File: src/rtl/servo_pkg.sv
// Constants shared by the servo controller blocks: frame framing byte,
// frame length and decoder state encodings.
package servo_pkg;

  localparam logic [7:0] CABECERA   = 8'hFF;
  localparam int         LONG_TRAMA = 6;

  // Header + four angles + checksum; the data phase spans the middle bytes.
  localparam int         NUM_ANGULOS = LONG_TRAMA - 2;

  typedef logic [1:0] estado_t;

  localparam estado_t ESPERA_CABECERA = 2'd0;
  localparam estado_t DATOS           = 2'd1;
  localparam estado_t CHECKSUM        = 2'd2;

endpackage

File: src/rtl/temporizador_inactividad.sv
// Inter-byte inactivity timer: counts idle cycles while enabled and flags
// expiry on the cycle whose closing edge would complete CICLOS idle cycles.
module temporizador_inactividad #(
  parameter int CICLOS = 500000
) (
  input  logic clk,
  input  logic reset,
  input  logic limpiar,
  input  logic habilitar,
  output logic expirado
);

  localparam int ANCHO = (CICLOS > 1) ? $clog2(CICLOS + 1) : 1;

  logic [ANCHO-1:0] cuenta_q, cuenta_d;

  assign expirado = habilitar && (cuenta_q == ANCHO'(CICLOS - 1));

  always_comb begin
    cuenta_d = cuenta_q;
    if (limpiar || !habilitar) begin
      cuenta_d = '0;
    end else if (!expirado) begin
      cuenta_d = cuenta_q + 1'b1;
    end
  end

  always_ff @(posedge clk or posedge reset) begin
    if (reset) begin
      cuenta_q <= '0;
    end else begin
      cuenta_q <= cuenta_d;
    end
  end

endmodule

File: src/rtl/decodificador_trama_servos.sv
// Decodes 6-byte servo command frames (FF a1 a2 a3 a4 sum) from the UART
// byte stream and updates the four angle registers atomically on a good frame.
module decodificador_trama_servos
  import servo_pkg::*;
#(
  parameter int TIMEOUT_CICLOS = 500000,
  parameter int ANGULO_MAX     = 180,
  parameter int ANGULO_INICIAL = 90
) (
  input  logic       clk,
  input  logic       reset,
  input  logic [7:0] dato_rx,
  input  logic       dato_valido,
  output logic [7:0] angulo_servo_1,
  output logic [7:0] angulo_servo_2,
  output logic [7:0] angulo_servo_3,
  output logic [7:0] angulo_servo_4,
  output logic       trama_ok,
  output logic       error_trama,
  output logic       ocupado
);

  localparam logic [1:0] ULTIMO_INDICE = 2'(NUM_ANGULOS - 1);
  localparam logic [7:0] ANG_INI       = 8'(ANGULO_INICIAL);
  localparam logic [7:0] ANG_MAX       = 8'(ANGULO_MAX);

  estado_t               estado_q, estado_d;
  logic [1:0]            indice_q, indice_d;
  logic [7:0]            suma_q, suma_d;
  logic                  fuera_rango_q, fuera_rango_d;
  logic [3:0][7:0]       sombra_q, sombra_d;
  logic [3:0][7:0]       angulo_q, angulo_d;
  logic                  trama_ok_q, trama_ok_d;
  logic                  error_q, error_d;
  logic                  expirado;

  temporizador_inactividad #(
    .CICLOS (TIMEOUT_CICLOS)
  ) u_temporizador (
    .clk       (clk),
    .reset     (reset),
    .limpiar   (dato_valido),
    .habilitar (estado_q != ESPERA_CABECERA),
    .expirado  (expirado)
  );

  always_comb begin
    estado_d      = estado_q;
    indice_d      = indice_q;
    suma_d        = suma_q;
    fuera_rango_d = fuera_rango_q;
    sombra_d      = sombra_q;
    angulo_d      = angulo_q;
    trama_ok_d    = 1'b0;
    error_d       = 1'b0;
    // A byte in the same cycle as expiry wins: the timeout is only a fallback.
    if (dato_valido) begin
      case (estado_q)
        ESPERA_CABECERA: begin
          if (dato_rx == CABECERA) begin
            estado_d      = DATOS;
            indice_d      = 2'd0;
            suma_d        = 8'd0;
            fuera_rango_d = 1'b0;
          end
        end
        DATOS: begin
          if (dato_rx == CABECERA) begin
            indice_d      = 2'd0;
            suma_d        = 8'd0;
            fuera_rango_d = 1'b0;
          end else begin
            sombra_d[indice_q] = dato_rx;
            suma_d             = suma_q + dato_rx;
            if (dato_rx > ANG_MAX) fuera_rango_d = 1'b1;
            indice_d = indice_q + 2'd1;
            if (indice_q == ULTIMO_INDICE) estado_d = CHECKSUM;
          end
        end
        CHECKSUM: begin
          if ((dato_rx == suma_q) && !fuera_rango_q) begin
            angulo_d   = sombra_q;
            trama_ok_d = 1'b1;
          end else begin
            error_d = 1'b1;
          end
          estado_d = ESPERA_CABECERA;
        end
        default: estado_d = ESPERA_CABECERA;
      endcase
    end else if (expirado) begin
      estado_d = ESPERA_CABECERA;
      error_d  = 1'b1;
    end
  end

  always_ff @(posedge clk or posedge reset) begin
    if (reset) begin
      estado_q      <= ESPERA_CABECERA;
      indice_q      <= 2'd0;
      suma_q        <= 8'd0;
      fuera_rango_q <= 1'b0;
      sombra_q      <= '0;
      angulo_q      <= {4{ANG_INI}};
      trama_ok_q    <= 1'b0;
      error_q       <= 1'b0;
    end else begin
      estado_q      <= estado_d;
      indice_q      <= indice_d;
      suma_q        <= suma_d;
      fuera_rango_q <= fuera_rango_d;
      sombra_q      <= sombra_d;
      angulo_q      <= angulo_d;
      trama_ok_q    <= trama_ok_d;
      error_q       <= error_d;
    end
  end

  assign angulo_servo_1 = angulo_q[0];
  assign angulo_servo_2 = angulo_q[1];
  assign angulo_servo_3 = angulo_q[2];
  assign angulo_servo_4 = angulo_q[3];
  assign trama_ok       = trama_ok_q;
  assign error_trama    = error_q;
  assign ocupado        = (estado_q != ESPERA_CABECERA);

endmodule

File: config.mk
export PLATFORM = ihp-sg13g2
export DESIGN_NAME = decodificador_trama_servos
export DESIGN_NICKNAME = d
export VERILOG_FILES = /design/src/rtl/servo_pkg.sv /design/src/rtl/temporizador_inactividad.sv /design/src/rtl/decodificador_trama_servos.sv
export SDC_FILE = /design/constraint.sdc
export NUM_CORES = 1
export LEC_CHECK = 0
export CAP_MARGIN = 0
export CORE_ASPECT_RATIO = 0.8
export CORE_MARGIN = 24
export CORE_UTILIZATION = 50
export CTS_CLUSTER_DIAMETER = 60
export DETAILED_ROUTE_END_ITERATION = 8
export DONT_BUFFER_PORTS = 1
export PLACE_DENSITY = 0.77
export SLEW_MARGIN = 5
export SYNTH_ARGS = -nofsm -noshare
export SYNTH_HDL_FRONTEND = slang
export SYNTH_SLANG_ARGS = --single-unit
File: constraint.sdc
create_clock -name clk -period 5.21 [get_ports clk]
set_clock_uncertainty 0.2 [all_clocks]
set_input_delay 1.042 -clock clk [delete_from_list [all_inputs] [get_ports clk]]
set_output_delay 1.042 -clock clk [all_outputs]
set_load 0.05 [all_outputs]
File: ihp-sg13g2_excerpts/config.mk
# Excerpt of ihp-sg13g2/config.mk
# The design's config.mk overrides what is set with ?=.
export DONT_USE_CELLS += \
sg13g2_lgcp_1 \
sg13g2_sighold \
sg13g2_slgcp_1 \
sg13g2_dfrbp_2
export IO_PLACER_V ?= Metal2
export IO_PLACER_H ?= Metal3
export CORE_MARGIN ?= 17.5
export PLACE_DENSITY ?= 0.65
export MIN_ROUTING_LAYER    ?= Metal2
export MAX_ROUTING_LAYER    ?= Metal5
File: ihp-sg13g2_excerpts/tech.lef
# Excerpt of ihp-sg13g2/lef/sg13g2_tech.lef
LAYER Metal2
  TYPE ROUTING ;
  DIRECTION VERTICAL ;
  PITCH 0.48 ;
  WIDTH 0.20 ;
END Metal2
LAYER Metal3
  TYPE ROUTING ;
  DIRECTION HORIZONTAL ;
  PITCH 0.42 ;
  WIDTH 0.20 ;
END Metal3
LAYER Metal4
  TYPE ROUTING ;
  DIRECTION VERTICAL ;
  PITCH 0.48 ;
  WIDTH 0.20 ;
END Metal4
LAYER Metal5
  TYPE ROUTING ;
  DIRECTION HORIZONTAL ;
  PITCH 0.42 ;
  WIDTH 0.20 ;
END Metal5
# Excerpt of ihp-sg13g2/lef/sg13g2_stdcell.lef
SITE CoreSite
  CLASS CORE ;
  SIZE 0.48 BY 3.78 ;
END CoreSite
File: ihp-sg13g2_excerpts/setRC.tcl
# Excerpt of ihp-sg13g2/setRC.tcl
# kohm/um and pF/um, for estimates until the routed wires are extracted.
set_layer_rc -layer Metal2 -resistance 2.53519E-03 -capacitance 1.69121E-04
set_layer_rc -layer Metal3 -resistance 1.54329E-03 -capacitance 1.82832E-04
set_layer_rc -layer Metal4 -resistance 6.31424E-04 -capacitance 1.66454E-04
set_layer_rc -layer Metal5 -resistance 6.84051E-04 -capacitance 8.57431E-05
set_wire_rc -signal -resistance 2.07259E-03 -capacitance 1.73072E-04
set_wire_rc -clock -resistance 2.48603E-03 -capacitance 1.44812E-04
File: ihp-sg13g2_excerpts/cells.lib
/* Parts of the Liberty data used for synthesis and timing (excerpt, values as in the source).
   Cells: for some kinds of gate, the type with the most instances after synthesis of run 1. It also
   covers part of the worst setup path after synthesis of run 1. Some of that path's arcs have their
   delay table, with only the index points near the path's slews and loads. Where several tables fit
   an arc's edges, the slowest sets its delay; tables that set no delay on this path are left out.
   Further tables are examples, with their first few index points only. Everything else is left out.
   */
/* ihp-sg13g2/lib/sg13g2_stdcell_typ_1p20V_25C.lib */
library (sg13g2_stdcell_typ_1p20V_25C) {
  delay_model : table_lookup;
  capacitive_load_unit (1,pf);
  leakage_power_unit : "1pW";
  time_unit : "1ns";
  voltage_unit : "1V";
  nom_temperature : 25;
  nom_voltage : 1.2;
  operating_conditions (sg13g2_stdcell_typ_1p20V_25C) {
    process : 1;
    temperature : 25;
    voltage : 1.2;
  }
  lu_table_template (TIMING_DELAY_7x7ds1) {
    variable_1 : input_net_transition;
    variable_2 : total_output_net_capacitance;
  }
  power_lut_template (passive_POWER_7x1ds1) {
    variable_1 : input_transition_time;
  }
  cell (sg13g2_buf_4) {
    area : 14.5152;
    pin (X) {
      direction : "output";
      function : "A";
      timing () {
        related_pin : "A";
        timing_sense : positive_unate;
        timing_type : combinational;
        cell_fall (TIMING_DELAY_7x7ds1) {
          index_1 ("0.0186, 0.0966");
          index_2 ("0.001, 0.0936, 0.156");
          values ( \
            "0.0624446, 0.126646, 0.162059", \
            "0.0998451, 0.165055, 0.200625" \
          );
        }
      }
    }
    pin (A) {
      direction : "input";
      capacitance : 0.00370215;
      rise_capacitance : 0.0038592;
      fall_capacitance : 0.00354511;
    }
  }
  cell (sg13g2_dfrbpq_1) {
    area : 48.9888;
    cell_leakage_power : 510.516;
    pin (Q) {
      direction : "output";
      function : "IQ";
    }
    pin (CLK) {
      direction : "input";
      capacitance : 0.00276968;
      rise_capacitance : 0.00296935;
      fall_capacitance : 0.00253673;
      internal_power () {
        rise_power (passive_POWER_7x1ds1) {
          index_1 ("0.0186, 0.0966, 0.174");
          values ( \
            "0.0110468, 0.0106605, 0.0106869" \
          );
        }
      }
    }
    pin (D) {
      direction : "input";
      capacitance : 0.00141962;
      rise_capacitance : 0.00140953;
      fall_capacitance : 0.00142972;
    }
    pin (RESET_B) {
      direction : "input";
      capacitance : 0.00508666;
      rise_capacitance : 0.00509659;
      fall_capacitance : 0.00507838;
    }
    ff (IQ,IQN) {
      clear : "RESET_B'";
      clocked_on : "CLK";
      next_state : "D";
    }
  }
  cell (sg13g2_inv_8) {
    area : 18.144;
    pin (Y) {
      direction : "output";
      function : "!(A)";
      timing () {
        related_pin : "A";
        timing_sense : negative_unate;
        timing_type : combinational;
        cell_rise (TIMING_DELAY_7x7ds1) {
          index_1 ("0.0186, 0.0966");
          index_2 ("0.001, 0.1872");
          values ( \
            "0.0163317, 0.0846279", \
            "0.0300496, 0.127015" \
          );
        }
      }
    }
    pin (A) {
      direction : "input";
      capacitance : 0.0224507;
      rise_capacitance : 0.0228521;
      fall_capacitance : 0.0220493;
    }
  }
  cell (sg13g2_mux2_1) {
    area : 18.144;
    cell_leakage_power : 246.339;
    pin (X) {
      direction : "output";
      function : "(!S*A0)+(S*A1)";
      timing () {
        related_pin : "S";
        timing_sense : negative_unate;
        timing_type : combinational;
        when : "(A0 * !A1)";
        cell_fall (TIMING_DELAY_7x7ds1) {
          index_1 ("0.0186, 0.0966, 0.174");
          index_2 ("0.001, 0.0234");
          values ( \
            "0.138607, 0.204684", \
            "0.171992, 0.237997", \
            "0.193266, 0.259153" \
          );
        }
      }
    }
    pin (A0) {
      direction : "input";
      capacitance : 0.00278055;
      rise_capacitance : 0.00282301;
      fall_capacitance : 0.00273808;
    }
    pin (A1) {
      direction : "input";
      capacitance : 0.00288461;
      rise_capacitance : 0.0029269;
      fall_capacitance : 0.00284232;
    }
    pin (S) {
      direction : "input";
      capacitance : 0.00505031;
      rise_capacitance : 0.00509659;
      fall_capacitance : 0.00500403;
    }
  }
  cell (sg13g2_nand2_1) {
    area : 7.2576;
    cell_leakage_power : 81.2456;
    pin (Y) {
      direction : "output";
      function : "!(A*B)";
    }
    pin (A) {
      direction : "input";
      capacitance : 0.00288593;
      rise_capacitance : 0.00292764;
      fall_capacitance : 0.00284422;
    }
    pin (B) {
      direction : "input";
      capacitance : 0.00297812;
      rise_capacitance : 0.00309603;
      fall_capacitance : 0.0028602;
    }
  }
  cell (sg13g2_nand3_1) {
    area : 9.072;
    pin (Y) {
      direction : "output";
      function : "!(A*B*C)";
      timing () {
        related_pin : "B";
        timing_sense : negative_unate;
        timing_type : combinational;
        cell_fall (TIMING_DELAY_7x7ds1) {
          index_1 ("0.0966, 0.174, 0.3294");
          index_2 ("0.001, 0.0234");
          values ( \
            "0.0793009, 0.223065", \
            "0.0964369, 0.254611", \
            "0.119542, 0.308527" \
          );
        }
      }
    }
    pin (A) {
      direction : "input";
      capacitance : 0.00287977;
      rise_capacitance : 0.00291574;
      fall_capacitance : 0.0028438;
    }
    pin (B) {
      direction : "input";
      capacitance : 0.00300949;
      rise_capacitance : 0.00311491;
      fall_capacitance : 0.00290407;
    }
    pin (C) {
      direction : "input";
      capacitance : 0.00297917;
      rise_capacitance : 0.00310025;
      fall_capacitance : 0.00285809;
    }
  }
  cell (sg13g2_nor2_1) {
    area : 7.2576;
    cell_leakage_power : 82.9235;
    pin (Y) {
      direction : "output";
      function : "!(A+B)";
    }
    pin (A) {
      direction : "input";
      capacitance : 0.00304068;
      rise_capacitance : 0.00301218;
      fall_capacitance : 0.00306918;
    }
    pin (B) {
      direction : "input";
      capacitance : 0.00291906;
      rise_capacitance : 0.00299277;
      fall_capacitance : 0.00284534;
    }
  }
  cell (sg13g2_nor4_2) {
    area : 21.7728;
    pin (Y) {
      direction : "output";
      function : "!(A+B+C+D)";
      timing () {
        related_pin : "C";
        timing_sense : negative_unate;
        timing_type : combinational;
        cell_rise (TIMING_DELAY_7x7ds1) {
          index_1 ("0.0186, 0.0966");
          index_2 ("0.001, 0.0468");
          values ( \
            "0.0914896, 0.366506", \
            "0.115165, 0.392629" \
          );
        }
      }
    }
    pin (A) {
      direction : "input";
      capacitance : 0.00575888;
      rise_capacitance : 0.00569235;
      fall_capacitance : 0.0058254;
    }
    pin (B) {
      direction : "input";
      capacitance : 0.00571716;
      rise_capacitance : 0.00569981;
      fall_capacitance : 0.0057345;
    }
    pin (C) {
      direction : "input";
      capacitance : 0.00567206;
      rise_capacitance : 0.00570015;
      fall_capacitance : 0.00564397;
    }
    pin (D) {
      direction : "input";
      capacitance : 0.00553397;
      rise_capacitance : 0.00571868;
      fall_capacitance : 0.00534926;
    }
  }
  cell (sg13g2_o21ai_1) {
    area : 9.072;
    cell_leakage_power : 126.64;
    pin (Y) {
      direction : "output";
      function : "!((A1+A2)*B1)";
    }
    pin (A1) {
      direction : "input";
      capacitance : 0.00337155;
      rise_capacitance : 0.00346418;
      fall_capacitance : 0.00327892;
    }
    pin (A2) {
      direction : "input";
      capacitance : 0.0033406;
      rise_capacitance : 0.00352754;
      fall_capacitance : 0.00315366;
    }
    pin (B1) {
      direction : "input";
      capacitance : 0.00320963;
      rise_capacitance : 0.00329962;
      fall_capacitance : 0.00311964;
    }
  }
}
# == Use of the excerpt's cells after synthesis of run 1 ==
# synth_cell_usage
cell,count,total_area_um2
dfrbpq_1,98,4800.9
mux2_1,50,907.2
nor2_1,43,312.1
nand2_1,35,254.0
o21ai_1,26,235.9
nand3_1,13,117.9
buf_4,8,116.1
nor4_2,2,43.5
inv_8,1,18.1
types not in the excerpt (25),174,2013.8
total,450,8819.6

# == Worst setup path after synthesis of run 1, arc by arc ==
# No wires, ideal clock.
# synth_path_start
kind,in2reg
input_arrival_ns,1.0420
# synth_path_arcs
cell,arc,edges,in_slew_ns,output_load_pF,cell_delay_ns
buf_8,A->X,fall->fall,0.0000,0.0227,0.0618
xnor2_1,A->Y,fall->rise,0.0235,0.0206,0.1718
nand3_1,B->Y,rise->fall,0.1980,0.0056,0.1338
nor4_2,C->Y,fall->rise,0.0920,0.0061,0.1447
nand3_1,B->Y,rise->fall,0.1212,0.0036,0.1016
buf_4,A->X,fall->fall,0.0657,0.0424,0.1140
inv_8,A->Y,fall->rise,0.0476,0.0347,0.0357
buf_16,A->X,rise->rise,0.0301,0.0632,0.0739
mux2_1,S->X,rise->fall,0.0300,0.0014,0.1448
# synth_path_end
arrival_ns,2.0240
t_required_ns,4.8866
setup_slack_ns,2.8626

==> qor.yml, run 1 <==
antenna_violations_before_repair: 0
leakage_nw: 536
transition_time_at_the_pin_with_the_least_slew_margin_ps: 864
synth.lib_cells_used.distinct: 34
routed_wire_length_per_instance_um: 29.1
rr_endpoint: "angulo_servo_2[2]$_DFFE_PP0P_"
regArea_um2: 4800
synth_top_cells_by_count: "98 x sg13g2_dfrbpq_1, 50 x sg13g2_mux2_1, 43 x sg13g2_nor2_1"
synth-main-ff-cell: "sg13g2_dfrbpq_1"
worst_setup_path_category: "in2reg"
post_synth.cell_area_avg_um2: 19.6
ctsHtreeMaxLevel: 4
post_cts.repair.setup_buffers: 0
worst_setup_timing_slack_at_the_placement_stage_ps: 2280
holdCritPathClass: "reg2reg"
grt_overflow: 0
cellPowerDensity_nw_per_um2: 229
fp.coreArea_um2: 16800
first_global_vias: 3331
slew_headroom: 0.655
combPwrFrac: 0.098
endpoint_type_of_the_worst_setup_path: "register"
floorplan.die.width_um: 196
tapCellCount: 0
die_area_um2: 32800
termination_of_the_worst_setup_path: "angulo_servo_2[2]$_DFFE_PP0P_"
fanout_violations: 1
detail_route.vias_per_cell: 6.71
min_period_over_period: 0.510
reg2reg_depth: 8
post_cts_resize_count: 0
syn-cell-area_um2: 8820
irDropWorstVdd_v: 0.00279
wirelength_mm: 13.9
tns_ps: 0
drt_first_iter_violations: 175
grt_max_degree: 17
dieHeight_um: 167
cp_cell_sequence: "xnor2_1 > nand3_1 > nor4_2 > nand3_1 > inv_8 > buf_1 > buf_1 > mux2_1"
tritoncts: "done"
cp.buffers_inverters: 3
grtUsagemetal4: 0.00214
synth-warning-count: 1
power_switching_share: 0.186
postCtsHoldBufs: 0
routed-via-count: 3209
critical_path_depth: 8
failed_checks: "fanout limit"
cp-start-kind: "input port"
gp_routability_congestion: 0.512
floorplan.rows: 30
antenna_violating_nets_post_route: 0
insertion_delay_ps: 290
global_route_wire_length_before_repair_mm: 22.4
setup.reg_to_reg.worst_slack_ps: 3090
finish.utilization: 0.555
report.power.total_mw: 2.13
grt-busiest-layer: "Metal2"
fraction_of_final_layout_cells_with_drive_strength_greater_than_1: 0.0669
final_max_slew_viol_count: 0
yosys.area.top_type: "sg13g2_dfrbpq_1"
synth_top_area_share: 0.544
synth_fp_nets: 461
synthToLayoutAreaGrowth_pct: 5.82
track_usage: 0.0589
cts_inserted_buffers: 17
p_int_mw: 1.74
initial_utilization: 0.524
max_stage_delay_ps: 320
post-route-worst-setup-slack_ps: 2550
yosys-top-cells-area: "sg13g2_dfrbpq_1 54%, sg13g2_mux2_1 10%, sg13g2_nor2_1 3.5%"
clk_transition_reported_paths_ps: 30
rr_startpoint: "suma_q[7]$_DFFE_PP0P_"
firstDrtPassIters: 4
drv_cap: 0
number_of_inserted_diodes: 0
rsz_0062_raised_after_global_routing: "no"
setup-violations-final: 0
post-place-cells: 447
max_fo_critical_path: 8
worst_ep_arrival_time_ps: 2630
number_of_synthesized_register_bits: 98
number_of_sinks_on_the_clock_net: 98
maxClockFrequency_mhz: 376
groute.layer.metal3.usage: 0.103
hold_viol_final: 0
crit_path_start: "dato_rx[7]"
cp.required_ps: 5180
drc_errors: 0
fillCellCount: 822
synth_sequential_area_ratio: 0.544
pwr-share-clk: 0.325
run_status: "finished with violations"
cts_root_buffer: "sg13g2_buf_8"
design.portCount: 46
cp_top_family: "simple AND/OR/NAND/NOR gates"
power.sequential.fraction: 0.577
synth_cells: 450
place.port_buffers: 0
multi_input_area_um2: 3310
slowest_stage: "sg13g2_nand3_1"
globalRoutemetal2Util: 0.134
fin_cells: 478
yosys.cell_count.top_type: "sg13g2_dfrbpq_1"
ctsLongestPathBuffers: 2
nets: 477
net_load_switching_power_uw: 397
detailedPlacementHpwl_mm: 10.5
min_period_ps: 2660
## area by class of cell
class / instances / share of cell area
clock buffers: 17 / 0.0803
inverters: 26 / 0.0165
flip-flops and latches: 98 / 0.514
clock inverters: 14 / 0.00816
repair buffers: 33 / 0.0257
multi-input cells: 290 / 0.355
## worst register-to-register path, stage delays in order, from the launching register on
cell and delay, ps:
sg13g2_dfrbpq_1 190, sg13g2_xnor2_1 230, sg13g2_nand3_1 160, sg13g2_nor4_2 160, sg13g2_nand3_1 320, sg13g2_inv_8 60, sg13g2_buf_1 200, sg13g2_buf_1 270
sg13g2_mux2_1 210
## how the worst min path moves through the flow
| stage | depth (start not counted) | end | from |
|---|---|---|---|
| 3_3_place_gp | 1 | angulo_servo_4[1]$_DFFE_PP1P_ | sombra_q[25]$_DFFE_PP0P_ |
| 6_report | 1 | angulo_servo_2[3]$_DFFE_PP1P_ | sombra_q[11]$_DFFE_PP0P_ |
| 3_5_place_dp | 1 | angulo_servo_2[3]$_DFFE_PP1P_ | sombra_q[11]$_DFFE_PP0P_ |
| 2_1_floorplan | 1 | angulo_servo_1[1]$_DFFE_PP1P_ | sombra_q[1]$_DFFE_PP0P_ |
| 4_1_cts | 1 | angulo_servo_2[3]$_DFFE_PP1P_ | sombra_q[11]$_DFFE_PP0P_ |
| 5_1_grt | 1 | angulo_servo_3[4]$_DFFE_PP1P_ | sombra_q[20]$_DFFE_PP0P_ |
## metal layers
metal,wire length (um),vias to the layer above
Metal5,0,-
Metal4,443,0
Metal3,6780,72
Metal2,6690,1496
Metal1,-,1641
## sequential cells by signal, summed over array words and instances (netlist names)
register	flops
angulo_servo_1	8
angulo_servo_2	8
angulo_servo_3	8
angulo_servo_4	8
error_trama	1
estado_q	2
fuera_rango_q	1
indice_q	2
sombra_q	32
suma_q	8
trama_ok	1
u_temporizador.cuenta_q	19
## logic make-up after synthesis
group	synth area share
compound gates	0.0747
mux	0.103
simple gates	0.154
buf+inv	0.0800
xor+xnor	0.0444
flops	0.544
## placed cells by master (no fill, tap or decap)
master and n:
sg13g2_inv_8 1, sg13g2_nor2_2 1, sg13g2_buf_8 1, sg13g2_and3_1 1, sg13g2_nor3_1 7, sg13g2_xnor2_1 16, sg13g2_a21oi_1 12, sg13g2_or2_1 3
sg13g2_nand2_1 35, sg13g2_mux2_1 50, sg13g2_inv_1 39, sg13g2_o21ai_1 26, sg13g2_nand2b_1 6, sg13g2_nand3b_1 7, sg13g2_a22oi_1 6, sg13g2_nand3_1 13
sg13g2_buf_16 16, sg13g2_or3_1 2, sg13g2_xor2_1 11, sg13g2_a221oi_1 2, sg13g2_nor4_2 2, sg13g2_a21o_1 7, sg13g2_buf_1 33, sg13g2_or4_1 4
sg13g2_nor4_1 6, sg13g2_nor2_1 43, sg13g2_a21oi_2 9, sg13g2_dfrbpq_1 98, sg13g2_and2_1 6, sg13g2_nor2b_1 4, sg13g2_nand4_1 9, sg13g2_nor3_2 2
## stage by stage
stage / hold WS (ps) / instance area (um2)
6_report: 75.4 / 9330
5_1_grt: 87.3 / 9330
4_1_cts: 68.3 / 9330
3_5_place_dp: 67.9 / 8510
3_3_place_gp: 65.6 / 8510
2_1_floorplan: 54.5 / 8820
## power by group through the flow
stage               sequential [mW]  combinational (mW)  clock [mW]
detailed placement             1.24               0.203           0
global route                   1.24               0.232       0.726
finish                         1.23               0.209       0.693
floorplan                      1.22               0.194           0
global placement               1.24               0.197           0
CTS                            1.23               0.206       0.699
Note: power is estimated with default switching activity, not from simulation.
==> inputs of run 2 (changes only) <==
--- a/config.mk
+++ b/config.mk
@@ -5,6 +5,7 @@
 export SDC_FILE = /design/constraint.sdc
 export NUM_CORES = 1
 export LEC_CHECK = 0
+export ABC_AREA = 1
 export CAP_MARGIN = 0
 export CORE_ASPECT_RATIO = 0.8
 export CORE_MARGIN = 24
==> constraint.sdc (replaced) <==
create_clock -name clk -period 2.75 [get_ports clk]
set_clock_uncertainty 0.2 [all_clocks]
set_input_delay 0.55 -clock clk [delete_from_list [all_inputs] [get_ports clk]]
set_output_delay 0.55 -clock clk [all_outputs]
set_load 0.05 [all_outputs]
==> run 2 against run 1 <==
Net effect: the flow still finishes with violations (fanout limit); power is 100% higher; flip-flop and latch count stayed put; first-iteration DRC count is 19% higher; synthesized cell count stayed put; routed wire length is 4.4% lower; critical path depth stayed put; largest cell class unchanged; via count is 0.69% lower; critical endpoint is now angulo_servo_3[1]$_DFFE_PP1P_; die area is 8.1% lower; sequential power is 100% higher; register-to-register slack worse by 2200 ps; clock-buffer cell count stayed put; critical path type unchanged; global-route usage is 0.28 points higher.
==> qor.yml, run 2 <==
leakage_nw: 455
initial_utilization: 0.513
most-common-layout-cells: "98 x sg13g2_dfrbpq_1, 77 x sg13g2_nand2_1, 63 x sg13g2_inv_1"
worst_setup_timing_slack_at_the_placement_stage_ps: 593
min_period_ps: 1880
setup.reg_to_reg.worst_slack_ps: 920
synth_sequential_area_ratio: 0.611
drv_cap: 0
slew_headroom: 0.845
run_status: "finished with violations"
first_global_vias: 3239
nets: 503
grt_max_degree: 17
floorplan.die.width_um: 188
p_int_mw: 3.44
post_synth.cell_area_avg_um2: 17.5
whs_path_depth: 1
transition_time_at_the_pin_with_the_least_slew_margin_ps: 388
gp_routability_congestion: 0.506
post-route-worst-setup-slack_ps: 870
worstHoldEndpoint: "angulo_servo_3[3]$_DFFE_PP1P_"
most_common_cell_after_layout_fill_and_taps_aside: "sg13g2_dfrbpq_1"
drc_errors: 0
design.portCount: 46
die_area_um2: 30100
synth_top_cells_by_count: "98 x sg13g2_dfrbpq_1, 77 x sg13g2_nand2_1, 50 x sg13g2_o21ai_1"
pwr-share-clk: 0.302
worst_setup_path_category: "in2reg"
cts_inserted_buffers: 17
dieHeight_um: 160
detailedPlacementHpwl_mm: 9.95
synth.lib_cells_used.distinct: 25
ctsLongestPathBuffers: 2
holdCritPathClass: "reg2reg"
yosys.area.top_type: "sg13g2_dfrbpq_1"
rr_startpoint: "suma_q[6]$_DFFE_PP0P_"
reg2reg_depth: 8
ctsHtreeMaxLevel: 4
irDropWorstVdd_v: 0.00594
multi_input_area_um2: 2670
route.layer.metal2.wl_mm: 6.74
min_period_over_period: 0.684
power.sequential.fraction: 0.582
firstDrtPassIters: 4
biggestRegsByFlops: "sombra_q x32, u_temporizador.cuenta_q x19"
endpoint_type_of_the_worst_setup_path: "register"
insertion_delay_ps: 290
dr_wl_metal3_mm: 6.21
net_load_switching_power_uw: 900
yosys.cell_count.top_type: "sg13g2_dfrbpq_1"
top_register: "sombra_q"
synth-warning-count: 1
hold_start: "sombra_q[19]$_DFFE_PP0P_"
synth_top_area_share: 0.611
synthToLayoutAreaGrowth_pct: 12.5
largest_reg_flops: 32
number_of_sinks_on_the_clock_net: 98
power_switching_share: 0.207
synth_fp_nets: 461
cts_root_buffer: "sg13g2_buf_8"
final_max_slew_viol_count: 0
fanout_violations: 1
number_of_synthesized_register_bits: 98
fillCellCount: 800
regArea_um2: 4800
synth_cells: 450
clk_transition_reported_paths_ps: 30
postCtsHoldBufs: 0
place.port_buffers: 0
yosys-top-cells-area: "sg13g2_dfrbpq_1 61%, sg13g2_nand2_1 7.1%, sg13g2_o21ai_1 5.8%"
failed_checks: "fanout limit"
rr_endpoint: "angulo_servo_3[1]$_DFFE_PP1P_"
track_usage: 0.0617
antenna_violating_nets_post_route: 0
number_of_inserted_diodes: 0
detail_route.vias_per_cell: 6.32
global_route_wire_length_before_repair_mm: 21.2
worst_ep_arrival_time_ps: 1850
syn-cell-area_um2: 7860
combPwrFrac: 0.116
tapCellCount: 0
setup-violations-final: 0
routed_wire_length_per_instance_um: 26.4
antenna_violations_before_repair: 0
cellPowerDensity_nw_per_um2: 491
drt_first_iter_violations: 208
cp-start-kind: "input port"
floorplan.rows: 29
wirelength_mm: 13.3
wl_metal4_um: 358
fp.coreArea_um2: 15300
tritoncts: "done"
fraction_of_final_layout_cells_with_drive_strength_greater_than_1: 0.0675
maxClockFrequency_mhz: 532
rsz_0062_raised_after_global_routing: "no"
routed-via-count: 3187
max_fo_critical_path: 8
hold_viol_final: 0
post_cts.repair.setup_buffers: 0
tns_ps: 0
cp.required_ps: 2720
post_cts_resize_count: 0
grt_overflow: 0
synth-main-ff-cell: "sg13g2_dfrbpq_1"
## run 2: cell count changes after synthesis, sizes merged, moves of 7 or more
cell | previous run | this run
nand3b | 7 | 0
a21o | 7 | 0
mux2 | 50 | 16
xnor2 | 16 | 2
buf | 36 | 12
nand2 | 35 | 81
inv | 26 | 52
o21ai | 26 | 50
nor3 | 9 | 27
## run 2: kinds of logic (layout without fill, tap and decap cells)
group                     count (synthesis)  in the layout  synth area share
xor gates and xnor gates                  9              9            0.0166
and+or+nand+nor                         188            188             0.199
AOI/OAI and AO/OA                        75             75            0.0868
buffers and inverters                    64            118            0.0494
muxes                                    16             16            0.0370
DFF                                      98             98             0.611
## run 2: layout make-up
type                    count  area share
clock inverters            14     0.00862
clock buffers              17      0.0848
flip-flops and latches     98       0.543
multi-input cells         288       0.302
repair buffers             35      0.0293
inverters                  52      0.0326
## run 2: power by group through the flow
stage,Sequential (mW),Combinational [mW],Clock (mW)
2_1_floorplan,2.50,0.397,0
3_3_place_gp,2.53,0.488,0
3_5_place_dp,2.54,0.501,0
4_1_cts,2.53,0.505,1.33
5_1_grt,2.55,0.571,1.38
6_report,2.52,0.503,1.31
## run 2: worst max-delay path, cell delays in order
cell and delay, ps:
sg13g2_xor2_1 110, sg13g2_nor4_1 180, sg13g2_nand3_1 130, sg13g2_nor2b_1 340, sg13g2_buf_1 230, sg13g2_buf_1 180, sg13g2_nor2_1 60, sg13g2_a21oi_1 70
## run 2: how the worst max path moves through the flow
stage	from	end	slack (ps)
2_1_floorplan	reset	angulo_servo_1[0]$_DFFE_PP0P_	100
3_3_place_gp	dato_rx[6]	angulo_servo_3[7]$_DFFE_PP0P_	680
3_5_place_dp	dato_rx[6]	angulo_servo_3[1]$_DFFE_PP1P_	590
4_1_cts	dato_rx[6]	angulo_servo_3[4]$_DFFE_PP1P_	900
5_1_grt	dato_rx[1]	angulo_servo_3[1]$_DFFE_PP1P_	750
6_report	dato_rx[6]	angulo_servo_3[1]$_DFFE_PP1P_	870
## run 2: per-stage QoR
| step | std cells | power [mW] | util | area [um2] | hold WS, ps |
|---|---|---|---|---|---|
| finish | 504 | 4.34 | 0.577 | 8840 | 59.3 |
| global route | 504 | 4.51 | 0.577 | 8840 | 66.9 |
| CTS | 504 | 4.36 | 0.577 | 8840 | 56.0 |
| detailed placement | 473 | 3.04 | 0.524 | 8020 | 57.3 |
| global placement | 473 | 3.02 | 0.524 | 8020 | 58.6 |
| floorplan | 450 | 2.90 | - | 7860 | 48.1 |
## run 2: metal layers
metal   vias up  track usage  share of wire
Metal5        -            0              0
Metal4        0     0.000590          0.027
Metal3       58       0.0985           0.47
Metal2     1471        0.154           0.51
Metal1     1658            -              -
==> inputs of run 3 (changes only) <==
--- a/config.mk
+++ b/config.mk
@@ -5,7 +5,7 @@
 export SDC_FILE = /design/constraint.sdc
 export NUM_CORES = 1
 export LEC_CHECK = 0
-export ABC_AREA = 1
+export ABC_AREA = 0
 export CAP_MARGIN = 0
 export CORE_ASPECT_RATIO = 0.8
 export CORE_MARGIN = 24
@@ -13,7 +13,7 @@
 export CTS_CLUSTER_DIAMETER = 60
 export DETAILED_ROUTE_END_ITERATION = 8
 export DONT_BUFFER_PORTS = 1
-export PLACE_DENSITY = 0.77
+export PLACE_DENSITY = 0.8
 export SLEW_MARGIN = 5
 export SYNTH_ARGS = -nofsm -noshare
 export SYNTH_HDL_FRONTEND = slang
==> constraint.sdc (replaced) <==
create_clock -name clk -period 1.7 [get_ports clk]
set_clock_uncertainty 0.2 [all_clocks]
set_input_delay 0.34 -clock clk [delete_from_list [all_inputs] [get_ports clk]]
set_output_delay 0.34 -clock clk [all_outputs]
set_load 0.05 [all_outputs]
==> run 3 against run 2 <==
Net effect: the flow still finishes with violations (fanout limit); sequential power increased by 50%; core utilization increased by 0.27 points; largest power group unchanged; register-to-register slack worse by 830 ps; first-iteration DRC count rose by 4.8%; final cell count is 1.6% higher; die area increased by 8.8%.
==> qor.yml, run 3 (same netlist as run 1, synthesis figures left out) <==
drv_cap: 0
drt_first_iter_violations: 218
slew_headroom: 0.843
holdCritPathClass: "in2reg"
routed_wire_length_per_instance_um: 30.1
place.port_buffers: 0
fanout_violations: 1
finish.utilization: 0.580
worst_ep_arrival_time_ps: 1580
most-common-layout-cells: "98 x sg13g2_dfrbpq_1, 50 x sg13g2_mux2_1, 44 x sg13g2_buf_1"
final_max_slew_viol_count: 0
largest_reg_flops: 32
floorplan.rows: 30
antenna_violating_nets_post_route: 0
setup.reg_to_reg.worst_slack_ps: 90
cp-start-kind: "register"
endpoint_type_of_the_worst_setup_path: "register"
transition_time_at_the_pin_with_the_least_slew_margin_ps: 393
net_load_switching_power_mw: 1.27
p_int_mw: 5.36
number_of_sinks_on_the_clock_net: 98
first_global_vias: 3453
ctsHtreeMaxLevel: 4
irDropWorstVdd_v: 0.0102
leakage_nw: 513
initial_utilization: 0.524
power.sequential.fraction: 0.570
rsz_0062_raised_after_global_routing: "yes"
insertion_delay_ps: 290
ctsLongestPathBuffers: 2
tapCellCount: 0
biggestRegsByFlops: "sombra_q x32, u_temporizador.cuenta_q x19"
firstDrtPassIters: 4
worst_setup_path_category: "reg2reg"
power_switching_share: 0.191
most_common_cell_after_layout_fill_and_taps_aside: "sg13g2_dfrbpq_1"
global_route_wire_length_before_repair_mm: 24.2
floorplan.die.width_um: 196
maxClockFrequency_mhz: 623
drc_errors: 0
cp.required_ps: 1670
fp.coreArea_um2: 16800
design.portCount: 46
fraction_of_final_layout_cells_with_drive_strength_greater_than_1: 0.0918
number_of_inserted_diodes: 0
track_usage: 0.0645
run_status: "finished with violations"
min_period_over_period: 0.944
cts_inserted_buffers: 17
clk_transition_reported_paths_ps: 30
max_fo_critical_path: 8
pwr-share-clk: 0.322
antenna_violations_before_repair: 0
top_register: "sombra_q"
failed_checks: "fanout limit"
wirelength_mm: 15.4
grt_max_degree: 17
cts_root_buffer: "sg13g2_buf_8"
min_period_ps: 1610
hold_viol_final: 0
die_area_um2: 32800
routed-via-count: 3436
combPwrFrac: 0.109
detail_route.vias_per_cell: 6.71
nets: 511
detailedPlacementHpwl_mm: 11.1
setup-violations-final: 0
tritoncts: "done"
dieHeight_um: 167
synthToLayoutAreaGrowth_pct: 10.6
grt_overflow: 0
gp_routability_congestion: 0.517
cellPowerDensity_nw_per_um2: 679
timing.hold.ws_ps: 24.8
-- run 3: changes by cell type in the layout (fill, tap and decap cells not counted), moves of 14 or more --
cell            before  now
sg13g2_mux2_1       16   50
sg13g2_nand2_1      77   35
sg13g2_xnor2_1       2   16
sg13g2_nor3_1       22    6
sg13g2_inv_1        63   38
sg13g2_o21ai_1      50   26
-- run 3: timing repair --
action / CTS / global route
endpoints found under the hold margin: 33 / 1
setup buffers: 0 / 2
setup endpoints to repair: 0 / 19
hold buffers: 9 / 1
gates resized for setup: 0 / 1
-- run 3: cell type report --
cell class | instances | area, um2
Multi-Input combinational cell | 290 | 3320
Sequential cell | 98 | 4800
Fill cell | 820 | 7060
Inverter | 26 | 156
Clock inverter | 14 | 76.2
Timing Repair Buffer | 67 | 655
Clock buffer | 17 | 749
-- run 3: worst paths after layout --
kind,start,to,depth (start not counted)
min in group asynchronous,reset,angulo_servo_2[7]$_DFFE_PP0P_,1
worst max register to register,suma_q[1]$_DFFE_PP0P_,angulo_servo_3[6]$_DFFE_PP1P_,9
worst min-delay path,dato_valido,error_trama$_DFF_PP0_,2
worst min register to register,angulo_servo_3[4]$_DFFE_PP1P_,angulo_servo_3[4]$_DFFE_PP1P_,2
max in group asynchronous,reset,angulo_servo_4[6]$_DFFE_PP1P_,3
worst max-delay path,suma_q[1]$_DFFE_PP0P_,angulo_servo_3[6]$_DFFE_PP1P_,9
-- run 3: layer usage --
metal,vias to the layer above,global-route usage,wire [um]
Metal5,-,0,0
Metal2,1592,0.156,7560
Metal4,0,0.00174,727
Metal3,127,0.106,7140
Metal1,1717,-,-
-- run 3: worst max-delay path, cell delays in order (launching register included) --
cell and delay [ps]:
sg13g2_dfrbpq_1 230, sg13g2_xnor2_1 140, sg13g2_nand4_1 160, sg13g2_nor4_2 160, sg13g2_nand3_1 150, sg13g2_buf_8 130
sg13g2_inv_8 40, sg13g2_buf_1 140, sg13g2_nor2_1 70, sg13g2_a21oi_2 60
-- run 3: metrics by stage --
| stage | instance area, um2 | TNS [ps] | setup slack (ps) | std cells | total power, mW |
|---|---|---|---|---|---|
| 2_1_floorplan | 8820 | 0 | 54.6 | 450 | 4.31 |
| 3_3_place_gp | 8750 | -543 | -68.8 | 469 | 4.43 |
| 3_5_place_dp | 8750 | -1040 | -135 | 469 | 4.47 |
| 4_1_cts | 9720 | 0 | 59.5 | 509 | 6.63 |
| 5_1_grt | 9760 | -13.2 | -13.2 | 512 | 6.85 |
| 6_report | 9760 | 0 | 94.8 | 512 | 6.63 |
-- run 3: power groups by stage --
| stage | registers (mW) | logic (mW) | clock network [mW] |
|---|---|---|---|
| after floorplan | 3.72 | 0.595 | 0 |
| after global placement | 3.80 | 0.636 | 0 |
| after global routing | 3.81 | 0.789 | 2.25 |
| final | 3.78 | 0.719 | 2.13 |
| after detailed placement | 3.81 | 0.663 | 0 |
| after CTS | 3.78 | 0.696 | 2.16 |
